File: src/rtl/riscv_csr_ctrl_pkg.sv
// Purpose : shared types and constants for the machine-mode CSR controller.
// Contents: CSR function encoding, CSR address map, mstatus bit positions,
//           controller FSM state type.
package riscv_csr_ctrl_pkg;

  // Low two bits of funct3 for CSRRW/CSRRS/CSRRC (and their immediate forms).
  typedef enum logic [1:0] {
    CSR_W = 2'b01,
    CSR_S = 2'b10,
    CSR_C = 2'b11
  } csr_fun_t;

  localparam logic [11:0] CSR_MSTATUS  = 12'h300;
  localparam logic [11:0] CSR_MTVEC    = 12'h305;
  localparam logic [11:0] CSR_MSCRATCH = 12'h340;
  localparam logic [11:0] CSR_MEPC     = 12'h341;
  localparam logic [11:0] CSR_MCAUSE   = 12'h342;
  localparam logic [11:0] CSR_CYCLE    = 12'hC00;
  localparam logic [11:0] CSR_CYCLEH   = 12'hC80;

  localparam int MSTATUS_MIE_BIT  = 3;
  localparam int MSTATUS_MPIE_BIT = 7;

  typedef enum logic {
    CSR_IDLE,
    CSR_EXEC
  } csr_ctrl_state_t;

endpackage

File: src/rtl/riscv_csr_alu.sv
// Purpose : computes the new CSR value for CSRRW / CSRRS / CSRRC.
// Ports   : reg_data (rs1 or zimm), csr_data (current CSR value),
//           csr_fun (operation) -> new_data (value to write back). Purely combinational.
module riscv_csr_alu
  import riscv_csr_ctrl_pkg::*;
#(
  parameter int WORD_LENGTH = 32
) (
  input  logic [WORD_LENGTH-1:0] reg_data,
  input  logic [WORD_LENGTH-1:0] csr_data,
  input  csr_fun_t               csr_fun,
  output logic [WORD_LENGTH-1:0] new_data
);

  always_comb begin
    new_data = csr_data;
    case (csr_fun)
      CSR_W:   new_data = reg_data;
      CSR_S:   new_data = csr_data | reg_data;
      CSR_C:   new_data = csr_data & ~reg_data;
      default: new_data = csr_data;
    endcase
  end

endmodule

File: src/rtl/riscv_csr_ctrl.sv
// Purpose : machine-mode CSR file + 64-bit cycle counter; sequences pipeline
//           CSR read-modify-write and applies trap-entry / mret updates.
// Ports   : clk, rst_n (sync, active-low); req_* / resp_* pipeline CSR port
//           (accept -> response one cycle later); trap_* and mret_valid
//           side-band updates; trap_vector / mepc_out / mie_out register taps.
module riscv_csr_ctrl
  import riscv_csr_ctrl_pkg::*;
#(
  parameter int WORD_LENGTH = 32
) (
  input  logic                   clk,
  input  logic                   rst_n,
  input  logic                   req_valid,
  output logic                   req_ready,
  input  logic [11:0]            req_addr,
  input  csr_fun_t               req_fun,
  input  logic [WORD_LENGTH-1:0] req_wdata,
  input  logic                   req_nowrite,
  output logic                   resp_valid,
  output logic [WORD_LENGTH-1:0] resp_rdata,
  output logic                   resp_err,
  input  logic                   trap_valid,
  input  logic [WORD_LENGTH-1:0] trap_cause,
  input  logic [WORD_LENGTH-1:0] trap_pc,
  input  logic                   mret_valid,
  output logic [WORD_LENGTH-1:0] trap_vector,
  output logic [WORD_LENGTH-1:0] mepc_out,
  output logic                   mie_out
);

  csr_ctrl_state_t state_q, state_d;

  // Request latched at accept, consumed in EXEC.
  logic [11:0]            addr_q;
  csr_fun_t               fun_q;
  logic [WORD_LENGTH-1:0] wdata_q;
  logic                   nowrite_q;

  // Architectural state. mstatus is kept as its two live bits only.
  logic                   mie_q;
  logic                   mpie_q;
  logic [WORD_LENGTH-1:0] mtvec_q;
  logic [WORD_LENGTH-1:0] mscratch_q;
  logic [WORD_LENGTH-1:0] mepc_q;
  logic [WORD_LENGTH-1:0] mcause_q;
  logic [63:0]            cycle_q;

  logic [WORD_LENGTH-1:0] csr_rdata;
  logic [WORD_LENGTH-1:0] csr_new;
  logic                   addr_hit;
  logic                   addr_ro;
  logic                   legal;
  logic                   side_evt;
  logic                   csr_we;

  // Trap/mret own the CSR file for the cycle; they block accepts and kill EXEC.
  assign side_evt = trap_valid | mret_valid;

  // Read mux on the latched address.
  always_comb begin
    csr_rdata = '0;
    addr_hit  = 1'b1;
    addr_ro   = 1'b0;
    case (addr_q)
      CSR_MSTATUS: begin
        csr_rdata[MSTATUS_MIE_BIT]  = mie_q;
        csr_rdata[MSTATUS_MPIE_BIT] = mpie_q;
      end
      CSR_MTVEC:    csr_rdata = mtvec_q;
      CSR_MSCRATCH: csr_rdata = mscratch_q;
      CSR_MEPC:     csr_rdata = mepc_q;
      CSR_MCAUSE:   csr_rdata = mcause_q;
      CSR_CYCLE: begin
        csr_rdata = cycle_q[WORD_LENGTH-1:0];
        addr_ro   = 1'b1;
      end
      CSR_CYCLEH: begin
        csr_rdata = WORD_LENGTH'(cycle_q[63:32]);
        addr_ro   = 1'b1;
      end
      default:      addr_hit = 1'b0;
    endcase
  end

  // Counter reads are fine; only an actual write to them is illegal.
  assign legal = addr_hit & ~(addr_ro & ~nowrite_q);

  riscv_csr_alu #(
    .WORD_LENGTH(WORD_LENGTH)
  ) u_alu (
    .reg_data (wdata_q),
    .csr_data (csr_rdata),
    .csr_fun  (fun_q),
    .new_data (csr_new)
  );

  assign csr_we = (state_q == CSR_EXEC) & ~side_evt & legal & ~nowrite_q;

  // FSM next state and response outputs.
  always_comb begin
    state_d    = state_q;
    req_ready  = 1'b0;
    resp_valid = 1'b0;
    resp_rdata = '0;
    resp_err   = 1'b0;
    case (state_q)
      CSR_IDLE: begin
        req_ready = rst_n & ~side_evt;
        if (req_valid && req_ready) state_d = CSR_EXEC;
      end
      CSR_EXEC: begin
        state_d = CSR_IDLE;
        // A reset or side-band update in this cycle drops the response.
        if (rst_n && !side_evt) begin
          resp_valid = 1'b1;
          resp_err   = ~legal;
          resp_rdata = legal ? csr_rdata : '0;
        end
      end
      default: state_d = CSR_IDLE;
    endcase
  end

  always_ff @(posedge clk) begin
    if (!rst_n) begin
      state_q   <= CSR_IDLE;
      addr_q    <= '0;
      fun_q     <= CSR_W;
      wdata_q   <= '0;
      nowrite_q <= 1'b0;
    end else begin
      state_q <= state_d;
      if (req_valid && req_ready) begin
        addr_q    <= req_addr;
        fun_q     <= req_fun;
        wdata_q   <= req_wdata;
        nowrite_q <= req_nowrite;
      end
    end
  end

  always_ff @(posedge clk) begin
    if (!rst_n) begin
      mie_q      <= 1'b0;
      mpie_q     <= 1'b0;
      mtvec_q    <= '0;
      mscratch_q <= '0;
      mepc_q     <= '0;
      mcause_q   <= '0;
      cycle_q    <= '0;
    end else begin
      cycle_q <= cycle_q + 64'd1;
      if (trap_valid) begin
        mepc_q   <= {trap_pc[WORD_LENGTH-1:2], 2'b00};
        mcause_q <= trap_cause;
        mpie_q   <= mie_q;
        mie_q    <= 1'b0;
      end else if (mret_valid) begin
        mie_q  <= mpie_q;
        mpie_q <= 1'b1;
      end else if (csr_we) begin
        case (addr_q)
          CSR_MSTATUS: begin
            mie_q  <= csr_new[MSTATUS_MIE_BIT];
            mpie_q <= csr_new[MSTATUS_MPIE_BIT];
          end
          CSR_MTVEC:    mtvec_q    <= {csr_new[WORD_LENGTH-1:2], 2'b00};
          CSR_MSCRATCH: mscratch_q <= csr_new;
          CSR_MEPC:     mepc_q     <= {csr_new[WORD_LENGTH-1:2], 2'b00};
          CSR_MCAUSE:   mcause_q   <= csr_new;
          default: ;
        endcase
      end
    end
  end

  assign trap_vector = mtvec_q;
  assign mepc_out    = mepc_q;
  assign mie_out     = mie_q;

endmodule
File: config.mk
export PLATFORM = asap7
export DESIGN_NAME = riscv_csr_ctrl
export DESIGN_NICKNAME = d
export VERILOG_FILES = /design/src/rtl/riscv_csr_ctrl_pkg.sv /design/src/rtl/riscv_csr_alu.sv /design/src/rtl/riscv_csr_ctrl.sv
export SDC_FILE = /design/constraint.sdc
export NUM_CORES = 1
export LEC_CHECK = 0
export ABC_AREA = 0
export BUFFER_PORTS_ARGS = -buffer_cell BUFx3_ASAP7_75t_R
export CORE_MARGIN = 2.5
export CORE_UTILIZATION = 24
export CORNER = TC
export CTS_CLUSTER_SIZE = 20
export DETAILED_ROUTE_END_ITERATION = 8
export PLACE_DENSITY = 0.44
export SLEW_MARGIN = 5
export SYNTH_ARGS = -nofsm -noshare
export SYNTH_HDL_FRONTEND = slang
export SYNTH_SLANG_ARGS = --single-unit
File: constraint.sdc
# times in ps, capacitances in fF
create_clock -name clk -period 470 [get_ports clk]
set_input_delay 70.5 -clock clk [delete_from_list [all_inputs] [get_ports clk]]
set_output_delay 70.5 -clock clk [all_outputs]
set_load 5 [all_outputs]
==> results of run 1 <==
-- report_power, final --
group,internal [uW],switching (uW),leakage (uW)
logic,75.1,84.5,0.175
registers,619,12.9,0.0528
clock network,290,229,0.0101
-- sequential cells by signal (all words and copies together), names as in the netlist --
register,flops
nowrite_q,1
cycle_q,64
fun_q,2
mie_out,1
addr_q,12
mscratch_q,32
mepc_out,30
state_q,1
mpie_q,1
trap_vector,30
wdata_q,32
mcause_q,32
-- how the worst max path moves through the flow --
stage                    start              to  slack (ps)
global route         addr_q[4]  resp_rdata[25]         -30
detailed placement   addr_q[9]   resp_rdata[9]          37
floorplan           cycle_q[1]     cycle_q[57]          37
CTS                  addr_q[5]  resp_rdata[21]         -22
global placement     addr_q[9]   resp_rdata[9]          41
finish               addr_q[8]  resp_rdata[21]         -19
-- per-layer routing --
layer	up-vias	share of wire [%]
M1	5867	-
M2	9217	41
M3	1049	44
M4	178	11
M5	2	4.0
M6	0	0
M7	-	0
-- cells by family (layout without fill, tap and decap cells) --
| group | after synthesis | in the layout | share of synthesized area (%) |
|---|---|---|---|
| buffers and inverters | 272 | 511 | 8.287 |
| AOI/OAI and AO/OA | 495 | 495 | 30.46 |
| xor gates and xnor gates | 16 | 16 | 1.385 |
| DFF | 238 | 238 | 37.46 |
| and+or+nand+nor | 456 | 458 | 22.39 |
| other | 1 | 4 | 0.02361 |
-- cell type report --
class                           count  area (sq um)  area share (%)
Timing Repair Buffer              328         31.87           14.15
Sequential cell                   238         69.44           30.82
Inverter                          156         6.838           3.035
Multi-Input combinational cell    969         102.9           45.68
Tap cell                          256         7.465           3.313
Tie cell                            4        0.1750         0.07766
Clock buffer                       27         6.590           2.925
-- through the flow --
step / total power [uW] / instances / hold slack (ps) / TNS [ps]
CTS: 1314 / 1960 / 8.299 / -351.0
detailed placement: 796.9 / 1886 / 51.96 / 0
floorplan: 745.8 / 1481 / 50.41 / 0
finish: 1310 / 1978 / 13.43 / -332.5
global route: 1339 / 1978 / 7.959 / -674.1
global placement: 796.4 / 1886 / 51.86 / 0
-- repair_timing --
action | 4_1_cts | 5_1_grt
setup endpoints to repair | 32 | 32
pin swaps | 22 | 34
setup buffers | 43 | 19
cloned | 5 | 1
resized for setup | 90 | 20
-- placed cells by master (no fill, tap or decap), types with 7 or more instances in the layout --
master,n
INVx1,155
DFFHQNx1,235
NOR2x2,8
AO32x1,52
OR3x1,93
OA33x2,20
OAI22x1,11
AOI22x1,8
AND2x2,47
NAND2x1,79
NAND2x2,7
AO22x1,32
OA21x2,64
AO21x1,103
BUFx6f,37
OR2x2,27
XOR2x2,11
OR4x1,43
AOI21x1,29
NOR2x1,27
BUFx16f,14
OA211x2,118
OR5x1,13
OAI21x1,34
AND3x1,84
BUFx4f,8
BUFx3,278
==> results.yml, run 1 <==
status:
  status: "finished with violations"
  violations: "slew limit, setup timing"
drt:
  viasPerCell: 8.247
  vias: 16310
  wl_per_cell_um: 3.695
  drtAntennaViolNets: 0
  wl_um: 7309
  route.m4.wl_um: 795
  wl_m3_um: 3198
  drt_first_pass_iters: 4
  drt_iter0_markers: 459
  drc_errors: 0
  wl_m2_um: 3023
synth:
  synth-seq-cells: 238
  yosysUniqueCellTypes: 35
  yosysTopAreaCellShare_pct: 37.46
  synth_area_leaders: "DFFHQNx1 (37%), OA211x2 (7.4%), AO21x1 (4.9%)"
  ys_async_sr_fraction_pct: 0
  synth_most_common_cell: "DFFHQNx1"
  synth_ff_type: "DFFHQNx1"
  netlist_area_sq_um: 185.3
  yosys_warnings: 1
  synth.avg_cell_area_sq_um: 0.1254
  yosysTopAreaCell: "DFFHQNx1"
  syn_inst: 1478
  seq_area_frac_synth_pct: 37.46
  ys_top_cells_by_count: "DFFHQNx1 (238), INVx1 (156), OA211x2 (118)"
pwr:
  leakagePower_uw: 0.2373
  p_per_area_mw_per_mm2: 5815
  vdd_drop_max_mv: 2.543
worst_setup_path:
  r2r-end: "mcause_q[10]"
  cp_slowest_cell: "DFFHQNx2"
  required_ps: 400
  r2r_slack_ps: 33
  worst-path-buf-inv: 2
  crit_fanout: 20
  arrival_ps: 418
  crit_chain: "OR2x2 -> OR3x2 -> BUFx12f -> OA33x2 -> OA211x2 -> AOI21x1 -> BUFx3"
  r2r-start: "addr_q[4]"
  critPathMaxStageDelay_ps: 74
  startpoint_type: "register"
  worstSetupPathType: "reg -> out"
  endpoint_kind: "primary output"
  ff2ff_path_depth: 9
  path_depth: 7
  crit_family: "compound AO/OA/AOI/OAI gates"
hold_path:
  holdPathStages: 2
  hp-class: "in -> reg"
  hold_path_end: "addr_q[11]"
  worstHoldStart: "req_addr[11]"
floorplan:
  die_x_um: 32.78
  dieArea_sq_mm: 0.001075
  start_util_pct: 24.28
  rows: 102
  fp.dieH_um: 32.78
  coreArea_sq_um: 762.9
  pin_count: 216
sta:
  clock_skew_ps: 8.617
  rsz0062_at_grt: "yes"
  fin_crit_sh_pct: 104.0
  relSlewSlack_pct: -1.038
  slew_viol_final: 11
  timing.final.ws_setup_ps: -18.95
  layout_min_cycle_time_ps: 489.0
  worstMarginPinSlew_ps: 323.3
  final_hold_viol_count: 0
  fmax_ghz: 2.045
  setup_viol: 30
finish:
  fin_nets: 1829
  antennaDiodeCount: 0
  final_cell_area_sq_um: 225.3
  drive_above_1_share_pct: 40.65
  fillCellCount: 3631
  syn_to_final_growth_pct: 21.60
  utilization_pct: 29.53
cts:
  cts_max_level: 1
  numCtsBuffers: 16
  path_clk_slew_ps: 16
  cts-root-buf: "BUFx8"
  clock-sinks: 238
  cts_buffer_depth: 3
  clk_latency_ps: 88
  tritoncts: "done"
  cts_hold_buf: 0
global_route:
  grt_first_pass_wirelength_um: 9963
  track_usage_pct: 7.755
  grt_busiest_layer: "M2"
  grt-ovfl-total: 0
  first_global_vias: 14070
  grt_max_degree: 174
  m3_usage_pct: 14.25
  use_m4_pct: 3.425
  grt_util_m2_pct: 18.37
placed_design:
  hpwl_um: 5466
  place_ws_ps: 36.50
  io_buffers: 209
  gp_congestion: 0.5763
  placed_cell_area_sq_um: 208.1
run:
  max_cap_violations: 0
Note: power is estimated with default switching activity, not from simulation.
==> inputs of run 2 (changes only) <==
CTS_BUF_LIST = BUFx2_ASAP7_75t_R BUFx4_ASAP7_75t_R BUFx8_ASAP7_75t_R   (was unset)
PLACE_DENSITY = 0.48   (was 0.44)
==> results.yml, run 2 (same netlist as run 1, synthesis figures left out) <==
status:
  status: "finished with violations"
  violations: "slew limit, setup timing"
drt:
  drt_first_pass_iters: 4
  wl_um: 7109
  wl_per_cell_um: 3.574
  drc_errors: 0
  drtAntennaViolNets: 0
  drt_iter0_markers: 471
  vias: 16260
  viasPerCell: 8.176
finish:
  final_cell_area_sq_um: 223.6
  final_common_cell: "BUFx3"
  mostFrequentLayoutCells: "BUFx3 (285), DFFHQNx1 (235), INVx1 (155), OA211x2 (118), AO21x1 (103)"
  regArea_sq_um: 69.44
  largest-register: "cycle_q"
  syn_to_final_growth_pct: 20.71
  utilization_pct: 29.31
  drive_above_1_share_pct: 40.74
  layout.cells.non_filler: 1989
  antennaDiodeCount: 0
  fin_nets: 1828
  fillCellCount: 3585
  largest_reg_flops: 64
  multi_input_area_sq_um: 102.1
floorplan:
  coreArea_sq_um: 762.9
  start_util_pct: 24.28
  dieArea_sq_mm: 0.001075
  die_x_um: 32.78
  fp.dieH_um: 32.78
  pin_count: 216
  rows: 102
cts:
  cts_hold_buf: 0
  clock-sinks: 238
  tritoncts: "done"
  numCtsBuffers: 30
  cts_max_level: 1
  cts-root-buf: "BUFx8"
  cts_buffer_depth: 3
  clk_latency_ps: 89
  path_clk_slew_ps: 16
hold_path:
  worstHoldStart: "req_wdata[28]"
  hold_path_end: "wdata_q[28]"
  holdPathStages: 2
  hp-class: "in -> reg"
worst_setup_path:
  r2r-end: "mcause_q[13]"
  r2r_slack_ps: 23
  startpoint_type: "register"
  crit_fanout: 29
  worstSetupPathType: "reg -> out"
  endpoint_kind: "primary output"
  r2r-start: "addr_q[9]"
  required_ps: 400
  arrival_ps: 430
  ff2ff_path_depth: 10
pwr:
  leakagePower_uw: 0.2315
  power_switching_share_pct: 24.94
  p_sw_uw: 326.4
  vdd_drop_max_mv: 2.226
  combPwrFrac_pct: 11.5
  sequentialPowerShare_pct: 48.4
  p_per_area_mw_per_mm2: 5852
  intPower_uw: 981.9
  p_clk_share_pct: 40.1
global_route:
  grt-ovfl-total: 0
  track_usage_pct: 7.508
  grt_first_pass_wirelength_um: 9649
  first_global_vias: 13980
  grt_max_degree: 169
sta:
  setup_viol: 30
  final_hold_viol_count: 0
  relSlewSlack_pct: -8.253
  layout_min_cycle_time_ps: 500.5
  rsz0062_at_grt: "yes"
  timing.final.ws_setup_ps: -30.50
  slew_viol_final: 35
  worstMarginPinSlew_ps: 346.4
  fin_crit_sh_pct: 106.5
  clock_skew_ps: 7.582
  fmax_ghz: 1.998
run:
  max_cap_violations: 0
placed_design:
  placed_cell_area_sq_um: 208.1
  io_buffers: 209
  post-place-cells: 1888
  gp_congestion: 0.5845
  hpwl_um: 5406
## run 2: changes by cell type in the layout (fill, tap and decap cells not counted), sizes merged
cell and delta:
BUF +9, CKINVDC +1, INV +3, NAND2 -1
NOR2 -1
## run 2: per-stage QoR
| stage | hold slack [ps] | total power (uW) | setup slack, ps | setup TNS [ps] |
|---|---|---|---|---|
| final | 11.79 | 1309 | -30.50 | -523.0 |
| after global routing | 5.273 | 1342 | -37.60 | -887.1 |
| after CTS | 6.559 | 1313 | -29.71 | -714.4 |
| after detailed placement | 52.08 | 796.8 | 38.22 | 0 |
| after global placement | 51.86 | 796.3 | 41.75 | 0 |
| after floorplan | 50.41 | 745.8 | 36.58 | 0 |
## run 2: worst max path at each step
stage / start / to
2_1_floorplan: cycle_q[1] / cycle_q[57]
3_3_place_gp: addr_q[5] / resp_rdata[10]
3_5_place_dp: addr_q[5] / resp_rdata[10]
4_1_cts: addr_q[8] / resp_rdata[17]
5_1_grt: addr_q[9] / resp_rdata[17]
6_report: addr_q[9] / resp_rdata[5]
## run 2: layout make-up
cell class | instances | area share, %
multi-input combinational | 967 | 45.65
sequential | 238 | 31.05
timing repair buffer | 315 | 13.28
tap | 256 | 3.338
clock buffer | 49 | 3.286
inverter | 156 | 3.058
clock inverter | 4 | 0.2543
tie | 4 | 0.07824
## run 2: power groups by stage
stage                     clock, uW  combinational, uW  sequential (uW)
after global routing            553                157              633
after global placement            0                144              652
after floorplan                   0               97.7              648
after CTS                       531                149              633
after detailed placement          0                145              652
final                           525                151              633
## run 2: critical path: stages (launching register included)
cell and delay (ps):
DFFHQNx2 68, BUFx6f 25, NAND2x2 7, OR4x2 63
BUFx12f 32, OA33x2 42, OA211x2 46, AOI21x1 17
BUFx3 27
## run 2: routing by layer
layer / part of all wire, % / wire (um) / vias to the layer above / track usage, %
M7: 0 / 0 / - / 0
M2: 41 / 2897 / 9101 / 17.51
M4: 12 / 847 / 195 / 3.564
M1: - / - / 5875 / -
M3: 43 / 3064 / 1090 / 13.71
M6: 0 / 0 / 0 / 0
M5: 4.2 / 299 / 2 / 1.961
## run 2: repair_timing
| action | CTS | global route |
|---|---|---|
| setup buffers | 27 | 21 |
| gates resized for setup | 53 | 14 |
| endpoints found under the setup margin | 32 | 32 |
| pin swaps | 13 | 22 |
==> inputs of run 3 (changes only) <==
PLACE_DENSITY = 0.5   (was 0.48)
clock period = 400 ps   (was 470 ps; I/O delays follow)
==> results.yml, run 3 (same netlist as run 1, synthesis figures left out) <==
pwr:
  combPwrFrac_pct: 12.3
  intPower_uw: 1142
  sequentialPowerShare_pct: 48.9
  p_per_area_mw_per_mm2: 6550
  power_switching_share_pct: 24.76
  leakagePower_uw: 0.2462
  p_sw_uw: 376.1
  p_clk_share_pct: 38.8
  vdd_drop_max_mv: 2.262
worst_setup_path:
  worstSetupPathType: "reg -> out"
  crit_family: "simple AND/OR/NAND/NOR gates"
  worst-path-buf-inv: 2
  required_ps: 340
  crit_fanout: 6
  crit_chain: "NAND2x1 -> OR4x1 -> BUFx6f -> OR4x1 -> OA211x2 -> OA211x2 -> NOR2x1 -> BUFx3"
  endpoint_kind: "primary output"
  crit_path_start: "addr_q[0]"
  startpoint_type: "register"
  arrival_ps: 423
  critPathMaxStageDelay_ps: 73
  cp_slowest_cell: "DFFHQNx1"
  r2r-start: "addr_q[0]"
drt:
  viasPerCell: 8.060
  wl_um: 7210
  drc_errors: 0
  drtAntennaViolNets: 0
  drt_first_pass_iters: 4
  drt_iter0_markers: 397
  vias: 16790
  wl_per_cell_um: 3.461
finish:
  utilization_pct: 30.39
  final_common_cell: "BUFx3"
  largest-register: "cycle_q"
  fillCellCount: 3637
  syn_to_final_growth_pct: 25.16
  drive_above_1_share_pct: 43.90
  mostFrequentLayoutCells: "BUFx3 (315), DFFHQNx1 (234), INVx1 (155), OA211x2 (118), AO21x1 (103)"
  largest_reg_flops: 64
  antennaDiodeCount: 0
  fin_nets: 1923
sta:
  fin_crit_sh_pct: 120.8
  rsz0062_at_grt: "yes"
  fmax_ghz: 2.069
  worstMarginPinSlew_ps: 261.7
  setup_viol: 82
  final_hold_viol_count: 0
  setup_tns_ps: -2783
  relSlewSlack_pct: 18.21
  hold_slack_ps: 5.095
  layout_min_cycle_time_ps: 483.2
  slew_viol_final: 0
  clock_skew_ps: 5.853
  timing.final.ws_setup_ps: -83.23
placed_design:
  io_buffers: 209
  gp_congestion: 0.5939
  hpwl_um: 5564
global_route:
  grt_first_pass_wirelength_um: 9859
  first_global_vias: 14640
  track_usage_pct: 7.614
  grt-ovfl-total: 0
  grt_max_degree: 91
floorplan:
  coreArea_sq_um: 762.9
  start_util_pct: 24.28
  rows: 102
  pin_count: 216
  fp.dieH_um: 32.78
  die_x_um: 32.78
  dieArea_sq_mm: 0.001075
cts:
  cts-root-buf: "BUFx8"
  cts_max_level: 1
  clk_latency_ps: 87
  cts_buffer_depth: 3
  tritoncts: "done"
  clock-sinks: 238
  numCtsBuffers: 29
  path_clk_slew_ps: 17
hold_path:
  worstHoldStart: "req_addr[1]"
  hp-class: "in -> reg"
status:
  violations: "setup timing"
  status: "finished with violations"
run:
  max_cap_violations: 0
-- run 3: area by class of cell --
class                           count  area [sq um]  area share [%]
Tap cell                          256         7.465           3.219
Inverter                          156         6.838           2.949
Timing Repair Buffer              409         38.13           16.44
Clock buffer                       47         6.998           3.018
Tie cell                            4        0.1750         0.07545
Clock inverter                      4        0.2624          0.1132
Sequential cell                   238         69.46           29.95
Multi-Input combinational cell    969         102.6           44.23
-- run 3: layer usage --
metal	GRT usage (%)	routed length, um	vias up
M1	-	-	6066
M2	17.34	2844	9417
M3	14.51	3235	1135
M4	3.600	886	172
M5	1.662	244	0
M6	0	0	0
M7	0	0	-
-- run 3: final timing paths --
check                   endpoint  slack [ps]  cells after the start
setup / recovery  resp_rdata[25]         -83                      8
hold / removal         addr_q[1]           5                      2
setup reg to reg  mscratch_q[22]         -24                     11
hold reg to reg   mscratch_q[29]          54                      1
-- run 3: repair_timing --
action | in CTS | in global routing
gates cloned | 3 | 3
pin swaps | 18 | 26
resized for setup | 49 | 35
setup buffers | 16 | 21
endpoints found under the hold margin | 19 | 24
endpoints found under the setup margin | 33 | 46
hold buffers | 19 | 24
-- run 3: power by group through the flow --
| stage | logic (uW) | clock network, uW | registers [uW] |
|---|---|---|---|
| after floorplan | 115 | 0 | 762 |
| after global placement | 175 | 0 | 765 |
| after detailed placement | 175 | 0 | 765 |
| after CTS | 181 | 593 | 743 |
| after global routing | 195 | 617 | 743 |
| final | 187 | 589 | 743 |
-- run 3: through the flow --
step	worst slack (ps)	power (uW)	instance area, sq um	instances
4_1_cts	-77.35	1517	226.0	2035
6_report	-83.23	1519	231.9	2083
5_1_grt	-91.12	1555	231.9	2083
2_1_floorplan	-33.24	876.3	185.4	1481
3_5_place_dp	3.606	940.8	214.0	1946
3_3_place_gp	3.926	940.3	214.0	1946
